### src/rtl/inst_fetcher_pkg.sv
// ============================================================================
// Module : inst_fetcher_pkg
// Brief  : Shared fetch-stage constants, IQ entry layout and immediate helpers.
// Rev    : 1.0 - initial release
// ============================================================================
`default_nettype none

package inst_fetcher_pkg;

  localparam int DATA_WIDTH     = 32;
  localparam int OP_MSB         = 6;
  localparam int OP_LSB         = 0;
  localparam int IQ_ENTRY_WIDTH = DATA_WIDTH + DATA_WIDTH + 1;

  localparam logic [6:0] JAL_OP    = 7'b1101111;
  localparam logic [6:0] JALR_OP   = 7'b1100111;
  localparam logic [6:0] BRANCH_OP = 7'b1100011;

  localparam int FETCH_STATE_W = 2;
  localparam logic [FETCH_STATE_W-1:0] FETCH_IDLE    = 2'd0;
  localparam logic [FETCH_STATE_W-1:0] FETCH_WAIT    = 2'd1;
  localparam logic [FETCH_STATE_W-1:0] FETCH_DISCARD = 2'd2;

  typedef struct packed {
    logic [DATA_WIDTH-1:0] inst;
    logic [DATA_WIDTH-1:0] pc;
    logic                  pred;
  } iq_entry_t;

  function automatic logic [DATA_WIDTH-1:0] j_imm(input logic [DATA_WIDTH-1:0] inst);
    return {{12{inst[31]}}, inst[19:12], inst[20], inst[30:21], 1'b0};
  endfunction

  function automatic logic [DATA_WIDTH-1:0] b_imm(input logic [DATA_WIDTH-1:0] inst);
    return {{20{inst[31]}}, inst[7], inst[30:25], inst[11:8], 1'b0};
  endfunction

endpackage

`default_nettype wire

### src/rtl/inst_fetcher_queue.sv
// ============================================================================
// Module : inst_queue
// Brief  : Power-of-two FIFO holding fetched instructions; clear beats push/pop.
// Rev    : 1.0 - initial release
// ============================================================================
`default_nettype none

module inst_queue #(
  parameter int WIDTH = 65,
  parameter int DEPTH = 4
) (
  input  logic             clk,
  input  logic             rst_n,
  input  logic             push,
  input  logic             pop,
  input  logic             clear,
  input  logic [WIDTH-1:0] wdata,
  output logic [WIDTH-1:0] rdata,
  output logic             full,
  output logic             empty
);

  localparam int PTR_W = $clog2(DEPTH);
  localparam int CNT_W = $clog2(DEPTH + 1);

  logic [WIDTH-1:0] r_mem [DEPTH];
  logic [PTR_W-1:0] r_head;
  logic [PTR_W-1:0] r_tail;
  logic [CNT_W-1:0] r_count;
  logic             w_do_push;
  logic             w_do_pop;

  assign full      = (r_count == CNT_W'(DEPTH));
  assign empty     = (r_count == '0);
  assign w_do_push = push && !full && !clear;
  assign w_do_pop  = pop && !empty && !clear;
  assign rdata     = r_mem[r_head];

  always_ff @(posedge clk or negedge rst_n) begin
    if (!rst_n) begin
      r_head  <= '0;
      r_tail  <= '0;
      r_count <= '0;
    end else if (clear) begin
      r_head  <= r_tail;
      r_count <= '0;
    end else begin
      if (w_do_push) r_tail <= r_tail + PTR_W'(1);
      if (w_do_pop)  r_head <= r_head + PTR_W'(1);
      case ({w_do_push, w_do_pop})
        2'b10:   r_count <= r_count + CNT_W'(1);
        2'b01:   r_count <= r_count - CNT_W'(1);
        default: r_count <= r_count;
      endcase
    end
  end

  // Storage is never read while empty, so it carries no reset.
  always_ff @(posedge clk) begin
    if (w_do_push) r_mem[r_tail] <= wdata;
  end

endmodule

`default_nettype wire

### src/rtl/inst_fetcher.sv
// ============================================================================
// Module : inst_fetcher
// Brief  : PC owner, single-outstanding fetch FSM, branch predictor and IQ.
//          Define FETCH_BHT_EN for a 2-bit BHT; otherwise static BTFN.
// Rev    : 1.0 - initial release
// ============================================================================
`default_nettype none

module inst_fetcher
  import inst_fetcher_pkg::*;
#(
  parameter int                    IQ_DEPTH  = 4,
  parameter int                    BHT_IDX_W = 6,
  parameter logic [DATA_WIDTH-1:0] RESET_PC  = '0
) (
  input  logic                  clk,
  input  logic                  rst_n,
  output logic                  out_mem_req,
  output logic [DATA_WIDTH-1:0] out_mem_addr,
  input  logic                  in_mem_ready,
  input  logic [DATA_WIDTH-1:0] in_mem_inst,
  input  logic                  in_decode_ready,
  output logic                  out_inst_valid,
  output logic [DATA_WIDTH-1:0] out_inst,
  output logic [DATA_WIDTH-1:0] out_current_pc,
  output logic                  out_predicted_taken,
  input  logic                  in_rob_mispredict,
  input  logic [DATA_WIDTH-1:0] in_rob_redirect_pc,
  input  logic                  in_bp_update_ena,
  input  logic [DATA_WIDTH-1:0] in_bp_update_pc,
  input  logic                  in_bp_update_taken
);

  logic [FETCH_STATE_W-1:0] r_state;
  logic [FETCH_STATE_W-1:0] w_state_next;
  logic [DATA_WIDTH-1:0]    r_pc;
  logic [DATA_WIDTH-1:0]    r_addr;
  logic [DATA_WIDTH-1:0]    w_next_pc;
  logic [6:0]               w_opcode;
  logic                     w_pred;
  logic                     w_bp_taken;
  logic                     w_push;
  logic                     w_launch;
  logic                     w_pop_req;
  logic                     w_full;
  logic                     w_empty;
  logic                     w_slot_free;
  iq_entry_t                w_wr_entry;
  iq_entry_t                w_head;
  logic [IQ_ENTRY_WIDTH-1:0] w_head_bits;

  assign w_opcode    = in_mem_inst[OP_MSB:OP_LSB];
  assign w_pop_req   = !w_empty && in_decode_ready;
  assign w_slot_free = !w_full || w_pop_req;
  assign w_wr_entry  = '{inst: in_mem_inst, pc: r_pc, pred: w_pred};
  assign w_head      = iq_entry_t'(w_head_bits);

`ifdef FETCH_BHT_EN
  logic [1:0]           r_bht [2**BHT_IDX_W];
  logic [BHT_IDX_W-1:0] w_upd_idx;
  logic                 w_unused_bht;

  assign w_upd_idx    = in_bp_update_pc[BHT_IDX_W+1:2];
  assign w_bp_taken   = r_bht[r_pc[BHT_IDX_W+1:2]][1];
  assign w_unused_bht = &{1'b0, in_bp_update_pc[DATA_WIDTH-1:BHT_IDX_W+2], in_bp_update_pc[1:0]};

  // Registered table: a same-cycle lookup of the updated index sees the old counter.
  always_ff @(posedge clk or negedge rst_n) begin
    if (!rst_n) begin
      for (int i = 0; i < 2**BHT_IDX_W; i++) r_bht[i] <= 2'b01;
    end else if (in_bp_update_ena) begin
      if (in_bp_update_taken && r_bht[w_upd_idx] != 2'b11)
        r_bht[w_upd_idx] <= r_bht[w_upd_idx] + 2'd1;
      else if (!in_bp_update_taken && r_bht[w_upd_idx] != 2'b00)
        r_bht[w_upd_idx] <= r_bht[w_upd_idx] - 2'd1;
    end
  end
`else
  logic w_unused_bp;

  // Backward-taken / forward-not-taken: the B immediate sign bit is inst[31].
  assign w_bp_taken  = in_mem_inst[31];
  assign w_unused_bp = &{1'b0, in_bp_update_ena, in_bp_update_pc, in_bp_update_taken,
                         (BHT_IDX_W > 0)};
`endif

  always_comb begin
    w_pred    = 1'b0;
    w_next_pc = r_pc + 32'd4;
    case (w_opcode)
      JAL_OP: begin
        w_pred    = 1'b1;
        w_next_pc = r_pc + j_imm(in_mem_inst);
      end
      JALR_OP: ; // target depends on a register, resolved downstream
      BRANCH_OP: begin
        if (w_bp_taken) begin
          w_pred    = 1'b1;
          w_next_pc = r_pc + b_imm(in_mem_inst);
        end
      end
      default: ;
    endcase
  end

  always_ff @(posedge clk or negedge rst_n) begin
    if (!rst_n) r_state <= FETCH_IDLE;
    else        r_state <= w_state_next;
  end

  always_comb begin
    w_state_next = r_state;
    case (r_state)
      FETCH_IDLE:    if (!in_rob_mispredict && w_slot_free) w_state_next = FETCH_WAIT;
      FETCH_WAIT:    if (in_mem_ready) w_state_next = FETCH_IDLE;
                     else if (in_rob_mispredict) w_state_next = FETCH_DISCARD;
      FETCH_DISCARD: if (in_mem_ready) w_state_next = FETCH_IDLE;
      default:       w_state_next = FETCH_IDLE;
    endcase
  end

  always_comb begin
    out_mem_req = 1'b0;
    w_push      = 1'b0;
    w_launch    = 1'b0;
    case (r_state)
      FETCH_IDLE:    w_launch    = (w_state_next == FETCH_WAIT);
      FETCH_WAIT: begin
        out_mem_req = 1'b1;
        w_push      = in_mem_ready && !in_rob_mispredict;
      end
      FETCH_DISCARD: out_mem_req = 1'b1;
      default: ;
    endcase
  end

  // r_addr freezes the bus address so a redirect cannot disturb an open request.
  always_ff @(posedge clk or negedge rst_n) begin
    if (!rst_n) begin
      r_pc   <= RESET_PC;
      r_addr <= '0;
    end else begin
      if (in_rob_mispredict) r_pc <= in_rob_redirect_pc;
      else if (w_push)       r_pc <= w_next_pc;
      if (w_launch) r_addr <= r_pc;
    end
  end

  assign out_mem_addr = r_addr;

  inst_queue #(
    .WIDTH (IQ_ENTRY_WIDTH),
    .DEPTH (IQ_DEPTH)
  ) u_inst_queue (
    .clk   (clk),
    .rst_n (rst_n),
    .push  (w_push),
    .pop   (w_pop_req && !in_rob_mispredict),
    .clear (in_rob_mispredict),
    .wdata (w_wr_entry),
    .rdata (w_head_bits),
    .full  (w_full),
    .empty (w_empty)
  );

  assign out_inst_valid      = !w_empty;
  assign out_inst            = w_empty ? '0 : w_head.inst;
  assign out_current_pc      = w_empty ? '0 : w_head.pc;
  assign out_predicted_taken = !w_empty && w_head.pred;

endmodule

`default_nettype wire
### config.mk
export PLATFORM = asap7
export DESIGN_NAME = inst_fetcher
export DESIGN_NICKNAME = d
export VERILOG_FILES = /design/src/rtl/inst_fetcher_pkg.sv /design/src/rtl/inst_fetcher_queue.sv /design/src/rtl/inst_fetcher.sv
export SDC_FILE = /design/constraint.sdc
export NUM_CORES = 1
export LEC_CHECK = 0
export ABC_AREA = 1
export BUFFER_PORTS_ARGS = -buffer_cell BUFx3_ASAP7_75t_R
export CORE_MARGIN = 1.5
export CORE_UTILIZATION = 55
export CORNER = BC
export CTS_CLUSTER_DIAMETER = 50
export DETAILED_ROUTE_END_ITERATION = 8
export PLACE_DENSITY = 0.77
export SLEW_MARGIN = 30
export SYNTH_ARGS = -nofsm -noshare
export SYNTH_HDL_FRONTEND = slang
export SYNTH_SLANG_ARGS = --single-unit
### constraint.sdc
# times in ps, capacitances in fF
create_clock -name clk -period 315 [get_ports clk]
set_input_delay 31.5 -clock clk [delete_from_list [all_inputs] [get_ports clk]]
set_output_delay 31.5 -clock clk [all_outputs]
set_load 3 [all_outputs]
# Word-level counts from Yosys, hierarchy flattened
# Memory sizes are Yosys's and may differ from the RTL's.
# Cells that the tools add are included.
# op_classes
add_sub_neg	7
n_eq_ne	8
n_mux	22
bitwise	1
reduce_logical	20
# op_table
op	n
two-way mux 32 bit	5
adder 32 bit	2
case mux 32 bit (2 select lines)	1
adder 32 x 3 -> 32 bit, second input constant	1
equality test 7 bit, second input constant	2
two-way mux 2 bit	6
logical AND 1 bit	9
equality test 2 x 1 -> 1 bit, second input constant	3
two-way mux 1 bit	6
case mux 2 bit (3 select lines)	1
case mux 3 bit (2 select lines)	1
adder 2 x 1 -> 2 bit, second input constant	2
equality test 2 bit, second input constant	2
nonzero test 2 bit	2
adder 3 x 1 -> 3 bit, second input constant	1
equality test 3 bit, second input constant	1
zero test 1 bit	3
zero test 3 bit	1
two-way mux 3 bit	1
nonzero test 3 bit	1
subtractor 3 x 1 -> 3 bit, second input constant	1
zero test 2 bit	1
case mux 1 bit (2 select lines)	1
AND reduction 2 bit	1
other kinds (3)	3
# word_totals
regBits	73
mem_bits_rw	260
inputBits	103
out_inout_bits	99
wordCells	65
mem_count	1
# mem_list
memory	depth	width	rd	rd_ports_with_merged_regs	wr	line	text
u_inst_queue.r_mem	4	65	1	0	1	inst_fetcher_queue.sv:26	logic [WIDTH-1:0] r_mem [DEPTH];

# Depth between registers and ports, before layout
# Gate-level depths: netlist of the first run.
# depth
depth_word	9
depth_mapped	16
mapped_depth_nobuf	15

# Cells and area by module
# A second synthesis of the first run with hierarchy kept.
# hier_totals
cells_unflattened	2599
hier_area_um2	317.946
# by_module_without_submodules
mod	n_inst	cells_per_inst	area_each_um2	seq_area_each_um2
inst_queue	1	1261	170.396	78.470
inst_fetcher	1	1338	147.550	25.019

# Worst setup path after synthesis of the first run
# Ideal clock, no wire load.
# synth_timing
path_type	reg2reg
startpoint	register r_pc[1]
endpoint	register r_pc[20]
setup_time_ps	15.0
arrival_time_ps	269.0
required_ps	300.0
setup_slack_ps	31.0
path_stages_with_launch	14
n_path_buf	0
synth_period_minus_slack_ps	284.0
cell_sequence	DFFASRHQNx1 INVx1 NAND2x1 FAx1 NAND3x1 NOR2x1 INVx1 AOI21x1 OAI21x1 NAND3x1 AND2x2 NOR2x1 OAI21x1 NAND2x1
# synth_via
elab_chain_cells	5
word_cells_on_any_way	7
classes_between	3 x add/sub; 4 x mux
# synth_lines
item	line	text
start, declared	inst_fetcher.sv:36	logic [DATA_WIDTH-1:0] r_pc;
start signal, assigned	inst_fetcher.sv:143	if (in_rob_mispredict) r_pc <= in_rob_redirect_pc;
start signal, assigned	inst_fetcher.sv:144	else if (w_push) r_pc <= w_next_pc;
adder 32 x 3 -> 32 bit or adder 32 bit (tied branches)	inst_fetcher.sv:89, inst_fetcher.sv:99	
two-way mux 32 bit	inst_fetcher.sv:97	if (w_bp_taken) begin
case mux 32 bit (2 select lines) (*)	inst_fetcher.sv:90	case (w_opcode)
two-way mux 32 bit (*)	inst_fetcher.sv:144	
two-way mux 32 bit (*)	inst_fetcher.sv:143	
# Every way passes the cells marked *; elsewhere a longest branch is shown, timed or not. The select of a mux whose other input is x is not followed.
# A chain may end at the register's enable or synchronous reset.

# Worst setup path after layout of the first run
# layout_timing
startpoint	register u_inst_queue.r_head[0]
endpoint	output out_current_pc[5]
# layout_via
elab_chain_cells	2
# layout_lines
item	line	text
start, declared	inst_fetcher_queue.sv:27	logic [PTR_W-1:0] r_head;
start signal, assigned	inst_fetcher_queue.sv:45	r_head <= r_tail;
start signal, assigned	inst_fetcher_queue.sv:49	if (w_do_pop) r_head <= r_head + PTR_W'(1);
memory (4 x 65 bit)	-	
two-way mux 32 bit	inst_fetcher.sv:168	assign out_current_pc = w_empty ? '0 : w_head.pc;
end, declared	inst_fetcher.sv:25	output logic [DATA_WIDTH-1:0] out_current_pc,
# No other way between the ends.

==> impl_metrics.yaml, run 1 <==
synthesis:
  synth-async-reset-ratio_pct: 21.9
  yosys.area_share.adder_pct: 0.175
  post_synth_and_or_nand_nor_area_fraction_pct: 21.0
  synth.yosys.warnings: 1
  xor_xnor_share_of_the_synthesized_area_pct: 4.23
  synth_top_flop_cell: "DFFHQNx1_ASAP7_75t_R"
  yosysTopAreaCellShare_pct: 24.6
  synthesized_area_fraction_occupied_by_ao_oa_aoi_and_oai_cells_pct: 32.9
  post_synthesis_mean_instance_area_sq_um: 0.121
  total_standard_cell_area_after_synthesis_sq_um: 309
  combinational_family_with_the_most_area_after_synthesis: "compound AO/OA/AOI/OAI gates"
  seq_area_frac_synth_pct: 33.5
  synth.largest_area_cell: "DFFHQNx1_ASAP7_75t_R"
  yosys-top-cells-area: "DFFHQNx1_ASAP7_75t_R (25%), AO21x1_ASAP7_75t_R (18%), NOR2x1_ASAP7_75t_R (12%)"
  postSynthRegisterBits: 333
  synthCells: 2546
  synth_cell_type_count: 47
clocking:
  clock_tree.buffer_depth: 3
  clkSinkCount: 333
  post-cts-setup-buffers: 0
  clock_insertion_delay_at_the_later_pin_of_the_skew_report_ps: 69
  cts-htree-levels: 1
  cts_inserted_buffers: 19
  clkSlewWorstSetupHoldPaths_ps: 15
  cts-root-buf: "BUFx8_ASAP7_75t_R"
  tritoncts: "built"
placed_design:
  placement.io_buffers: 167
  placed_wire_length_estimate_mm: 5.50
  weighted_congestion_at_the_end_of_routability_driven_global_placement: 0.626
global_route:
  grt_max_degree: 134
  globalRouteOverflowTotal: 0
  overall_track_demand_over_capacity_in_global_routing_pct: 12.6
  grt_pass1_wl_mm: 11.6
  first_global_vias: 21300
power:
  power.share.clock_pct: 12.0
  power.net_switching_mw: 4.20
  seqPwrFrac_pct: 34.0
  p_total_mw: 10.5
  power.share.switching_pct: 39.9
  combPwrFrac_pct: 54.0
  power_report.internal_total_mw: 6.33
  worst_ir_drop_vdd_mv: 11.2
  total_leakage_power_nw: 197
  cellPowerDensity_nw_per_um2: 30800
drt:
  dr_wl_m3_mm: 3.75
  detail_route.drc_violations: 0
  detailedRoute.firstIterationViolations: 519
  wirelength_mm: 7.65
  drtAntennaViolNets: 0
  detailroute.wirelength.m4_um: 964
  drt-wirelength-per-cell_um: 2.54
  routed_via_density: 7.86
  detailroute.via_count: 23700
  m2_routed_wirelength_after_detailed_routing_mm: 2.75
  drt-pass1-iter-count: 4
setup_path:
  path_buf_inv: 2
  cp_top_family: "buffers and inverters"
  crit_top_cell: "AO21x1_ASAP7_75t_R"
  critical_path.slowest_cell: "DFFASRHQNx1_ASAP7_75t_R"
  cp_data_required_time_ps: 284
  timing.critical_path.arrival_ps: 274
  end_kind: "output pin"
  kind_of_launch_point_of_the_worst_setup_path: "flop"
  critical_path_peak_fanout: 133
  critPathKind: "flop to output pin"
  cp_peak_stage_delay_ps: 50
  r2r_setup_slack_ps: 17
  path_cells: "BUFx8 > AO21x1 > AO21x1 > AOI21x1 > BUFx3"
sta:
  maximum_achievable_frequency_mhz: 3270
  finClkSkew_ps: 7.89
  timing.final.setup_violations: 0
  slew_headroom_pct: 36.2
  rsz0062_at_grt: "false"
  timing.final.crit_period_ps: 306
  hold_viol: 0
  worst-slew-pin-transition_ps: 204
  timing.final.crit_share_pct: 97.1
  drv_slew: 0
  setup-tns-final_ps: 0
finish:
  end_of_flow_core_utilization_pct: 61.6
  nNetsFinal: 2932
  syn2layout_area_growth_pct: 10.9
  most_frequent_standard_cell_in_the_layout_excluding_fill_and_tap_cells: "AO21x1_ASAP7_75t_R"
  final_layout_size_suffix_gt1_share_pct: 23.4
  num_antenna_cells: 0
  mostFrequentLayoutCells: "AO21x1_ASAP7_75t_R (646), NOR2x1_ASAP7_75t_R (414), DFFHQNx1_ASAP7_75t_R (260)"
floorplan:
  design.portCount: 202
  initial_utilization_pct: 55.6
  die_x_um: 26.7
  floorplan.die_area_sq_um: 712
  die-height_um: 26.7
  floorplan.rows: 87
  core_area_sq_um: 556
run_status:
  outcome: "finished, final reports clean"
hold_path:
  hold_class: "input pin to async pin"
job:
  maxCapViolations: 0
==> worst reg2reg max path, stage by stage, from the launching register on <==
cell and delay, ps:
DFFASRHQNx1_ASAP7_75t_R 57, INVx1_ASAP7_75t_R 15, NAND2x1_ASAP7_75t_R 18, FAx1_ASAP7_75t_R 34, NAND3x1_ASAP7_75t_R 32, NOR2x1_ASAP7_75t_R 20, INVx1_ASAP7_75t_R 11, AOI21x1_ASAP7_75t_R 15
OAI21x1_ASAP7_75t_R 18, NAND3x1_ASAP7_75t_R 17, AND2x2_ASAP7_75t_R 21, NOR2x1_ASAP7_75t_R 10, OAI21x1_ASAP7_75t_R 8, NAND2x1_ASAP7_75t_R 8
==> cell type report <==
cell class	instances	area, sq um
clock inverter	5	1.01
fill	2857	213
sequential	333	103
tie	73	3.19
timing repair buffer	374	32.3
clock buffer	27	7.38
multi-input combinational	1825	180
tap	174	5.07
inverter	201	9.45
==> repair_timing <==
action,in CTS,in global routing
endpoints found under the setup margin,0,30
gates resized for setup,0,2
hold buffers,134,1
hold endpoints to repair,178,1
==> metal layers <==
layer	global-route usage [%]	share of wire, %	up-vias
M2	30.8	36	13000
M3	26.2	49	1630
M1	-	-	8880
M6	0	0	0
M7	0	0	-
M4	2.27	13	177
M5	1.92	2.5	2
==> final timing paths <==
| check | cells after the start | from | endpoint |
|---|---|---|---|
| worst max-delay path | 5 | u_inst_queue.r_head[0] | out_current_pc[5] |
| worst min-delay path | 2 | rst_n | r_pc[25] |
| worst max register to register | 13 | r_pc[1] | r_pc[20] |
| worst min register to register | 1 | r_pc[9] | r_pc[9] |
| max in group asynchronous | 2 | rst_n | r_pc[0] |
| min in group clk | 4 | in_mem_inst[2] | u_inst_queue.r_mem[3][35] |
==> per-stage QoR <==
step | area, sq um | hold WS [ps] | std cells | worst slack (ps)
floorplan | 312 | 14.6 | 2618 | 31.0
global placement | 324 | 44.5 | 2845 | 26.9
detailed placement | 324 | 44.8 | 2845 | 25.9
CTS | 342 | 1.32 | 3011 | 7.62
global route | 342 | 1.11 | 3012 | 2.27
finish | 342 | 1.19 | 3012 | 9.04
==> cells in the mapped netlist, types with 15 or more instances <==
master,count
AO21x1_ASAP7_75t_R,646
NOR2x1_ASAP7_75t_R,414
DFFHQNx1_ASAP7_75t_R,260
INVx1_ASAP7_75t_R,171
AOI21x1_ASAP7_75t_R,159
OAI21x1_ASAP7_75t_R,156
NAND2x1_ASAP7_75t_R,148
BUFx2_ASAP7_75t_R,118
DFFASRHQNx1_ASAP7_75t_R,73
AND2x2_ASAP7_75t_R,53
XOR2x2_ASAP7_75t_R,52
BUFx3_ASAP7_75t_R,43
OA21x2_ASAP7_75t_R,43
AND3x1_ASAP7_75t_R,33
XNOR2x2_ASAP7_75t_R,25
INVx2_ASAP7_75t_R,22
NOR2x2_ASAP7_75t_R,15
==> state kept, by name, summed over array words and instances (netlist names) <==
name / cells
r_state: 2
r_pc: 32
out_mem_addr: 32
u_inst_queue.r_mem: 260
u_inst_queue.r_count: 3
u_inst_queue.r_tail: 2
u_inst_queue.r_head: 2
==> power by group through the flow <==
stage | Clock [mW] | Combinational, mW | Sequential (mW)
2_1_floorplan | 0 | 4.65 | 3.50
3_3_place_gp | 0 | 5.57 | 3.60
3_5_place_dp | 0 | 5.61 | 3.62
4_1_cts | 1.27 | 5.68 | 3.57
5_1_grt | 1.32 | 5.91 | 3.62
6_report | 1.27 | 5.69 | 3.58
==> cells by family (layout without fill, tap and decap cells) <==
family / Yosys count / in the layout
compound gates: 1033 / 1033
xor+xnor: 81 / 81
fa+ha+maj: 3 / 3
buf+inv: 387 / 607
flops: 333 / 333
other cells: 1 / 73
simple gates: 708 / 708
No activity file was read; power rests on OpenSTA's default activity.
==> inputs of run 2 (changes only) <==
SYNTH_HIERARCHICAL = 1   (was not set)
SYNTH_MINIMUM_KEEP_SIZE = 0   (was not set)
clock period = 327 ps   (was 315 ps; I/O delays follow)
==> impl_metrics.yaml, run 2 <==
finish:
  largest_register_ff_count: 260
  multiInputGateArea_sq_um: 191
  final_layout_size_suffix_gt1_share_pct: 34.5
  nNetsFinal: 3019
  finalNonFillerCells: 3102
  fillerInstances: 2988
  mostFrequentLayoutCells: "NAND2x1_ASAP7_75t_R (487), AO21x1_ASAP7_75t_R (351), OA21x2_ASAP7_75t_R (330)"
  syn2layout_area_growth_pct: 11.2
  ff_latch_area_sq_um: 103
  finalInstanceArea_sq_um: 354
  end_of_flow_core_utilization_pct: 61.9
  num_antenna_cells: 0
  most_frequent_standard_cell_in_the_layout_excluding_fill_and_tap_cells: "NAND2x1_ASAP7_75t_R"
  regMostFlops: "u_inst_queue/r_mem"
synthesis:
  synth.largest_area_cell: "DFFHQNx1_ASAP7_75t_R"
  total_standard_cell_area_after_synthesis_sq_um: 318
  seq_area_frac_synth_pct: 32.5
  post_synthesis_mean_instance_area_sq_um: 0.122
  yosys-top-cells-count: "NAND2x1_ASAP7_75t_R (487), AO21x1_ASAP7_75t_R (351), OA21x2_ASAP7_75t_R (330), DFFHQNx1_ASAP7_75t_R (260), INVx1_ASAP7_75t_R (167)"
  synthCells: 2599
  synth_cell_type_count: 41
  postSynthRegisterBits: 333
  synth_top_flop_cell: "DFFHQNx1_ASAP7_75t_R"
  synth_most_common_cell: "NAND2x1_ASAP7_75t_R"
  yosys-top-cells-area: "DFFHQNx1_ASAP7_75t_R (24%), NAND2x1_ASAP7_75t_R (13%), OA21x2_ASAP7_75t_R (11%)"
  synth.yosys.warnings: 33
  synth-async-reset-ratio_pct: 21.9
  yosysTopAreaCellShare_pct: 23.8
run_status:
  outcome: "finished, final reports clean"
setup_path:
  cp_peak_stage_delay_ps: 60
  timing.critical_path.from: "u_inst_queue/r_head[0]"
  path_cells: "BUFx12f > AO21x1 > AO21x1 > NAND2x1 > AND2x2 > BUFx3"
  cp_data_required_time_ps: 294
  kind_of_launch_point_of_the_worst_setup_path: "flop"
  cp_top_family: "flip-flops"
  end_kind: "output pin"
  critPathKind: "flop to output pin"
  critical_path.slowest_cell: "DFFASRHQNx1_ASAP7_75t_R"
  timing.rr.start: "r_pc[2]"
  timing.critical_path.arrival_ps: 291
  critical_path_peak_fanout: 132
  path_buf_inv: 2
  crit_top_cell: "AO21x1_ASAP7_75t_R"
sta:
  worst-slew-pin-transition_ps: 150
  finClkSkew_ps: 7.85
  hold_viol: 0
  timing.final.setup_violations: 0
  setup-tns-final_ps: 0
  rsz0062_at_grt: "false"
  slew_headroom_pct: 53.1
  drv_slew: 0
  timing.final.crit_share_pct: 98.9
  timing.final.crit_period_ps: 323
  post-route-worst-setup-slack_ps: 3.69
  maximum_achievable_frequency_mhz: 3090
placed_design:
  placed_wire_length_estimate_mm: 5.58
  placement.io_buffers: 167
  place_inst: 2927
  postPlaceCellArea_sq_um: 334
  weighted_congestion_at_the_end_of_routability_driven_global_placement: 0.624
  pre_cts_slack_ps: 35.1
power:
  cellPowerDensity_nw_per_um2: 26100
  total_leakage_power_nw: 221
  worst_ir_drop_vdd_mv: 8.18
drt:
  m2_routed_wirelength_after_detailed_routing_mm: 2.90
  detailroute.wirelength.m4_um: 803
  routed_via_density: 7.78
  detailroute.via_count: 24100
  dr_wl_m3_mm: 3.85
  wirelength_mm: 7.76
  drt-wirelength-per-cell_um: 2.50
  drtAntennaViolNets: 0
  detail_route.drc_violations: 0
  detailedRoute.firstIterationViolations: 460
  drt-pass1-iter-count: 4
clocking:
  clkSlewWorstSetupHoldPaths_ps: 14
  post-cts-setup-buffers: 0
  cts-htree-levels: 1
  tritoncts: "built"
  clock_tree.buffer_depth: 3
  cts_inserted_buffers: 19
  clock_insertion_delay_at_the_later_pin_of_the_skew_report_ps: 69
  clkSinkCount: 333
  cts-root-buf: "BUFx8_ASAP7_75t_R"
hold_path:
  hold_class: "input pin to flop"
  min_from: "in_mem_inst[7]"
floorplan:
  floorplan.die_area_sq_um: 731
  die_x_um: 27.0
  initial_utilization_pct: 55.7
  core_area_sq_um: 571
  design.portCount: 202
  floorplan.rows: 88
  die-height_um: 27.0
global_route:
  grt_pass1_wl_mm: 11.8
  globalRouteOverflowTotal: 0
  overall_track_demand_over_capacity_in_global_routing_pct: 12.4
  first_global_vias: 21700
  grt_max_degree: 133
job:
  maxCapViolations: 0
==> run 2: changes by cell type in the layout (fill, tap and decap cells not counted), moves of 7 or more <==
cell,change
AO21x1_ASAP7_75t_R,-295
INVx3_ASAP7_75t_R,-7
BUFx3_ASAP7_75t_R,+9
AND3x1_ASAP7_75t_R,+25
OA21x2_ASAP7_75t_R,+287
NOR2x1_ASAP7_75t_R,-279
NAND2x1_ASAP7_75t_R,+339
NAND3x1_ASAP7_75t_R,+7
AND2x2_ASAP7_75t_R,+51
XOR2x2_ASAP7_75t_R,+10
AOI21x1_ASAP7_75t_R,-52
OR2x2_ASAP7_75t_R,+7
==> run 2: logic make-up after synthesis <==
group / Yosys count / share of synthesized area (%)
buf+inv: 354 / 7.38
other cells: 2 / 0.0275
xor+xnor: 85 / 4.29
compound gates: 974 / 31.2
simple gates: 849 / 24.4
fa+ha+maj: 2 / 0.128
flops: 333 / 32.5
==> run 2: report_power, final <==
part	switching, mW	internal, mW
Sequential	0.443	2.56
Clock	0.564	0.689
Combinational	2.44	2.52
Total	3.44	5.77
==> run 2: repair_timing <==
| action | 4_1_cts | 5_1_grt |
|---|---|---|
| gates resized for setup | 0 | 5 |
| hold buffers | 136 | 4 |
| endpoints found under the hold margin | 187 | 21 |
| setup endpoints to repair | 0 | 25 |
==> run 2: stage by stage <==
stage	total power [mW]	hold WS, ps
global route	9.48	0.520
finish	9.21	2.17
global placement	7.89	38.9
detailed placement	7.94	38.8
CTS	9.21	1.44
floorplan	7.02	15.8
==> run 2: worst min-delay path: cells and delay by family <==
kind                   cells  cell delay, ps
AOI/OAI and AO/OA          1              18
buffers and inverters      2              27
==> run 2: path summary, 6_finish.rpt <==
| path | end | slack [ps] | depth (start not counted) |
|---|---|---|---|
| max in group asynchronous | r_pc[5] | 233 | 7 |
| hold / removal | u_inst_queue/r_mem[0][40] | 2 | 3 |
| hold reg to reg | u_inst_queue/r_head[0] | 38 | 1 |
| min in group asynchronous | out_mem_addr[17] | 12 | 5 |
| setup reg to reg | r_pc[31] | 23 | 11 |
| setup / recovery | out_current_pc[29] | 4 | 6 |
==> run 2: layer usage <==
layer  global-route usage, %  vias to the layer above  share of wire, %
M2                      29.4                    13400                37
M4                      2.49                      159                10
M1                         -                     9094                 -
M5                      2.05                        0               2.6
M6                         0                        0                 0
M3                      25.9                     1502                50
M7                         0                        -                 0
==> run 2: final cells by class <==
| class | count | share of cell area, % |
|---|---|---|
| clock buffer | 28 | 2.21 |
| clock inverter | 5 | 0.198 |
| inverter | 193 | 2.54 |
| multi-input combinational | 1910 | 54.0 |
| sequential | 333 | 29.3 |
| tap | 176 | 1.45 |
| tie | 73 | 0.903 |
| timing repair buffer | 384 | 9.42 |
==> inputs of run 3 (changes only) <==
CTS_BUF_LIST = BUFx2_ASAP7_75t_R BUFx4_ASAP7_75t_R BUFx8_ASAP7_75t_R   (was not set)
==> impl_metrics.yaml, run 3 (synthesized netlist as in run 2, its figures left out) <==
floorplan:
  initial_utilization_pct: 55.7
  die-height_um: 27.0
  die_x_um: 27.0
  floorplan.die_area_sq_um: 731
  core_area_sq_um: 571
  design.portCount: 202
  floorplan.rows: 88
hold_path:
  min_from: "in_mem_inst[7]"
  whs_endpoint: "u_inst_queue/r_mem[2][40]"
  worstHoldPathCells: 3
  hold_class: "input pin to flop"
job:
  maxCapViolations: 0
finish:
  most_frequent_standard_cell_in_the_layout_excluding_fill_and_tap_cells: "NAND2x1_ASAP7_75t_R"
  finalNonFillerCells: 3116
  num_antenna_cells: 0
  finalInstanceArea_sq_um: 353
  regMostFlops: "u_inst_queue/r_mem"
  largest_register_ff_count: 260
  end_of_flow_core_utilization_pct: 61.9
  nNetsFinal: 3014
  final_layout_size_suffix_gt1_share_pct: 34.8
  syn2layout_area_growth_pct: 11.1
  mostFrequentLayoutCells: "NAND2x1_ASAP7_75t_R (487), AO21x1_ASAP7_75t_R (351), OA21x2_ASAP7_75t_R (330)"
sta:
  finalHoldWorstSlack_ps: 3.00
  finClkSkew_ps: 5.48
  rsz0062_at_grt: "false"
  timing.final.crit_period_ps: 314
  timing.final.crit_share_pct: 96.0
  timing.final.setup_violations: 0
  post-route-worst-setup-slack_ps: 13.1
  drv_slew: 0
  slew_headroom_pct: 53.8
  setup-tns-final_ps: 0
  maximum_achievable_frequency_mhz: 3190
  hold_viol: 0
  worst-slew-pin-transition_ps: 148
drt:
  detail_route.drc_violations: 0
  wirelength_mm: 7.77
  drtAntennaViolNets: 0
  drt-pass1-iter-count: 4
  drt-wirelength-per-cell_um: 2.49
  dr_wl_m3_mm: 3.83
  detailroute.via_count: 24000
  detailroute.wirelength.m4_um: 856
  routed_via_density: 7.71
  m2_routed_wirelength_after_detailed_routing_mm: 2.86
  detailedRoute.firstIterationViolations: 433
placed_design:
  weighted_congestion_at_the_end_of_routability_driven_global_placement: 0.624
  postPlaceCellArea_sq_um: 334
  placement.io_buffers: 167
  placed_wire_length_estimate_mm: 5.58
  pre_cts_slack_ps: 35.1
  place_inst: 2927
power:
  worst_ir_drop_vdd_mv: 7.12
  power.share.clock_pct: 14.3
  power.share.switching_pct: 37.2
  combPwrFrac_pct: 53.2
  cellPowerDensity_nw_per_um2: 26200
  power_report.internal_total_mw: 5.82
  p_total_mw: 9.27
  total_leakage_power_nw: 220
  seqPwrFrac_pct: 32.5
  power.net_switching_mw: 3.45
clocking:
  tritoncts: "built"
  cts_inserted_buffers: 41
  clock_insertion_delay_at_the_later_pin_of_the_skew_report_ps: 67
  cts-root-buf: "BUFx8_ASAP7_75t_R"
  clkSlewWorstSetupHoldPaths_ps: 12
  cts-htree-levels: 2
  clock_tree.buffer_depth: 3
  post-cts-setup-buffers: 0
  clkSinkCount: 333
global_route:
  first_global_vias: 21800
  grt_pass1_wl_mm: 11.8
  globalRoutem3Util_pct: 25.7
  overall_track_demand_over_capacity_in_global_routing_pct: 12.5
  grt_max_degree: 133
  gr-usage-m2_pct: 29.4
  global_route.peak_usage_layer: "M2"
  globalRouteOverflowTotal: 0
  gr-usage-m4_pct: 2.73
setup_path:
  reg_to_reg_end: "r_pc[31]"
  timing.reg2reg.worst_path_depth: 11
  r2r_setup_slack_ps: 25
  cp_data_required_time_ps: 294
  critPathKind: "flop to output pin"
  timing.rr.start: "r_pc[2]"
  end_kind: "output pin"
  critical_path_peak_fanout: 44
  timing.critical_path.arrival_ps: 281
  kind_of_launch_point_of_the_worst_setup_path: "flop"
run_status:
  outcome: "finished, final reports clean"
run 3: cell count changes in the layout (fill, tap and decap cells not counted), moves of 3 or more:
cell / delta
BUFx8_ASAP7_75t_R: +45
BUFx2_ASAP7_75t_R: -13
BUFx12_ASAP7_75t_R: -4
INVx2_ASAP7_75t_R: +3
BUFx16f_ASAP7_75t_R: -16
run 3: worst max-delay path, cell delays in order (launching register included):
cell                     delay [ps]
DFFASRHQNx1_ASAP7_75t_R          52
INVx4_ASAP7_75t_R                31
BUFx6f_ASAP7_75t_R               31
AO21x1_ASAP7_75t_R               22
AO21x1_ASAP7_75t_R               18
NAND2x1_ASAP7_75t_R              10
AND2x2_ASAP7_75t_R               16
BUFx3_ASAP7_75t_R                14
run 3: power by group through the flow:
stage               logic, mW  registers [mW]  clock network, mW
floorplan                4.04            2.98                  0
global placement         4.84            3.04                  0
detailed placement       4.88            3.05                  0
CTS                      4.93            3.01               1.33
global route             5.13            3.04               1.38
finish                   4.93            3.01               1.32
run 3: cell type report:
class                           count  area, sq um
Multi-Input combinational cell   1910          191
Timing Repair Buffer              357         31.3
Tap cell                          176         5.13
Sequential cell                   333          103
Fill cell                        3006          218
Clock inverter                     10        0.729
Clock buffer                       64         9.67
Inverter                          193         8.97
Tie cell                           73         3.19
run 3: worst max-delay path by stage:
stage / from / endpoint / slack [ps] / cells past startpoint
CTS: u_inst_queue/r_head[0] / out_inst[0] / 5 / 7
floorplan: in_rob_mispredict / u_inst_queue/r_count[2] / 34 / 14
finish: u_inst_queue/r_head[0] / out_current_pc[24] / 13 / 7
global placement: r_pc[2] / r_pc[25] / 39 / 12
detailed placement: r_pc[2] / r_pc[25] / 35 / 12
global route: u_inst_queue/r_head[0] / out_inst[0] / 3 / 7
run 3: per-layer routing:
layer / vias up / part of all wire [%]
M5: 2 / 2.9
M4: 210 / 11
M3: 1592 / 49
M1: 9104 / -
M2: 13100 / 37
M6: 0 / 0.013
M7: - / 0
run 3: timing repair:
| item | CTS | global route |
|---|---|---|
| resized for setup | 0 | 3 |
| hold buffers | 111 | 2 |
| setup endpoints to repair | 0 | 43 |
| hold endpoints to repair | 170 | 21 |
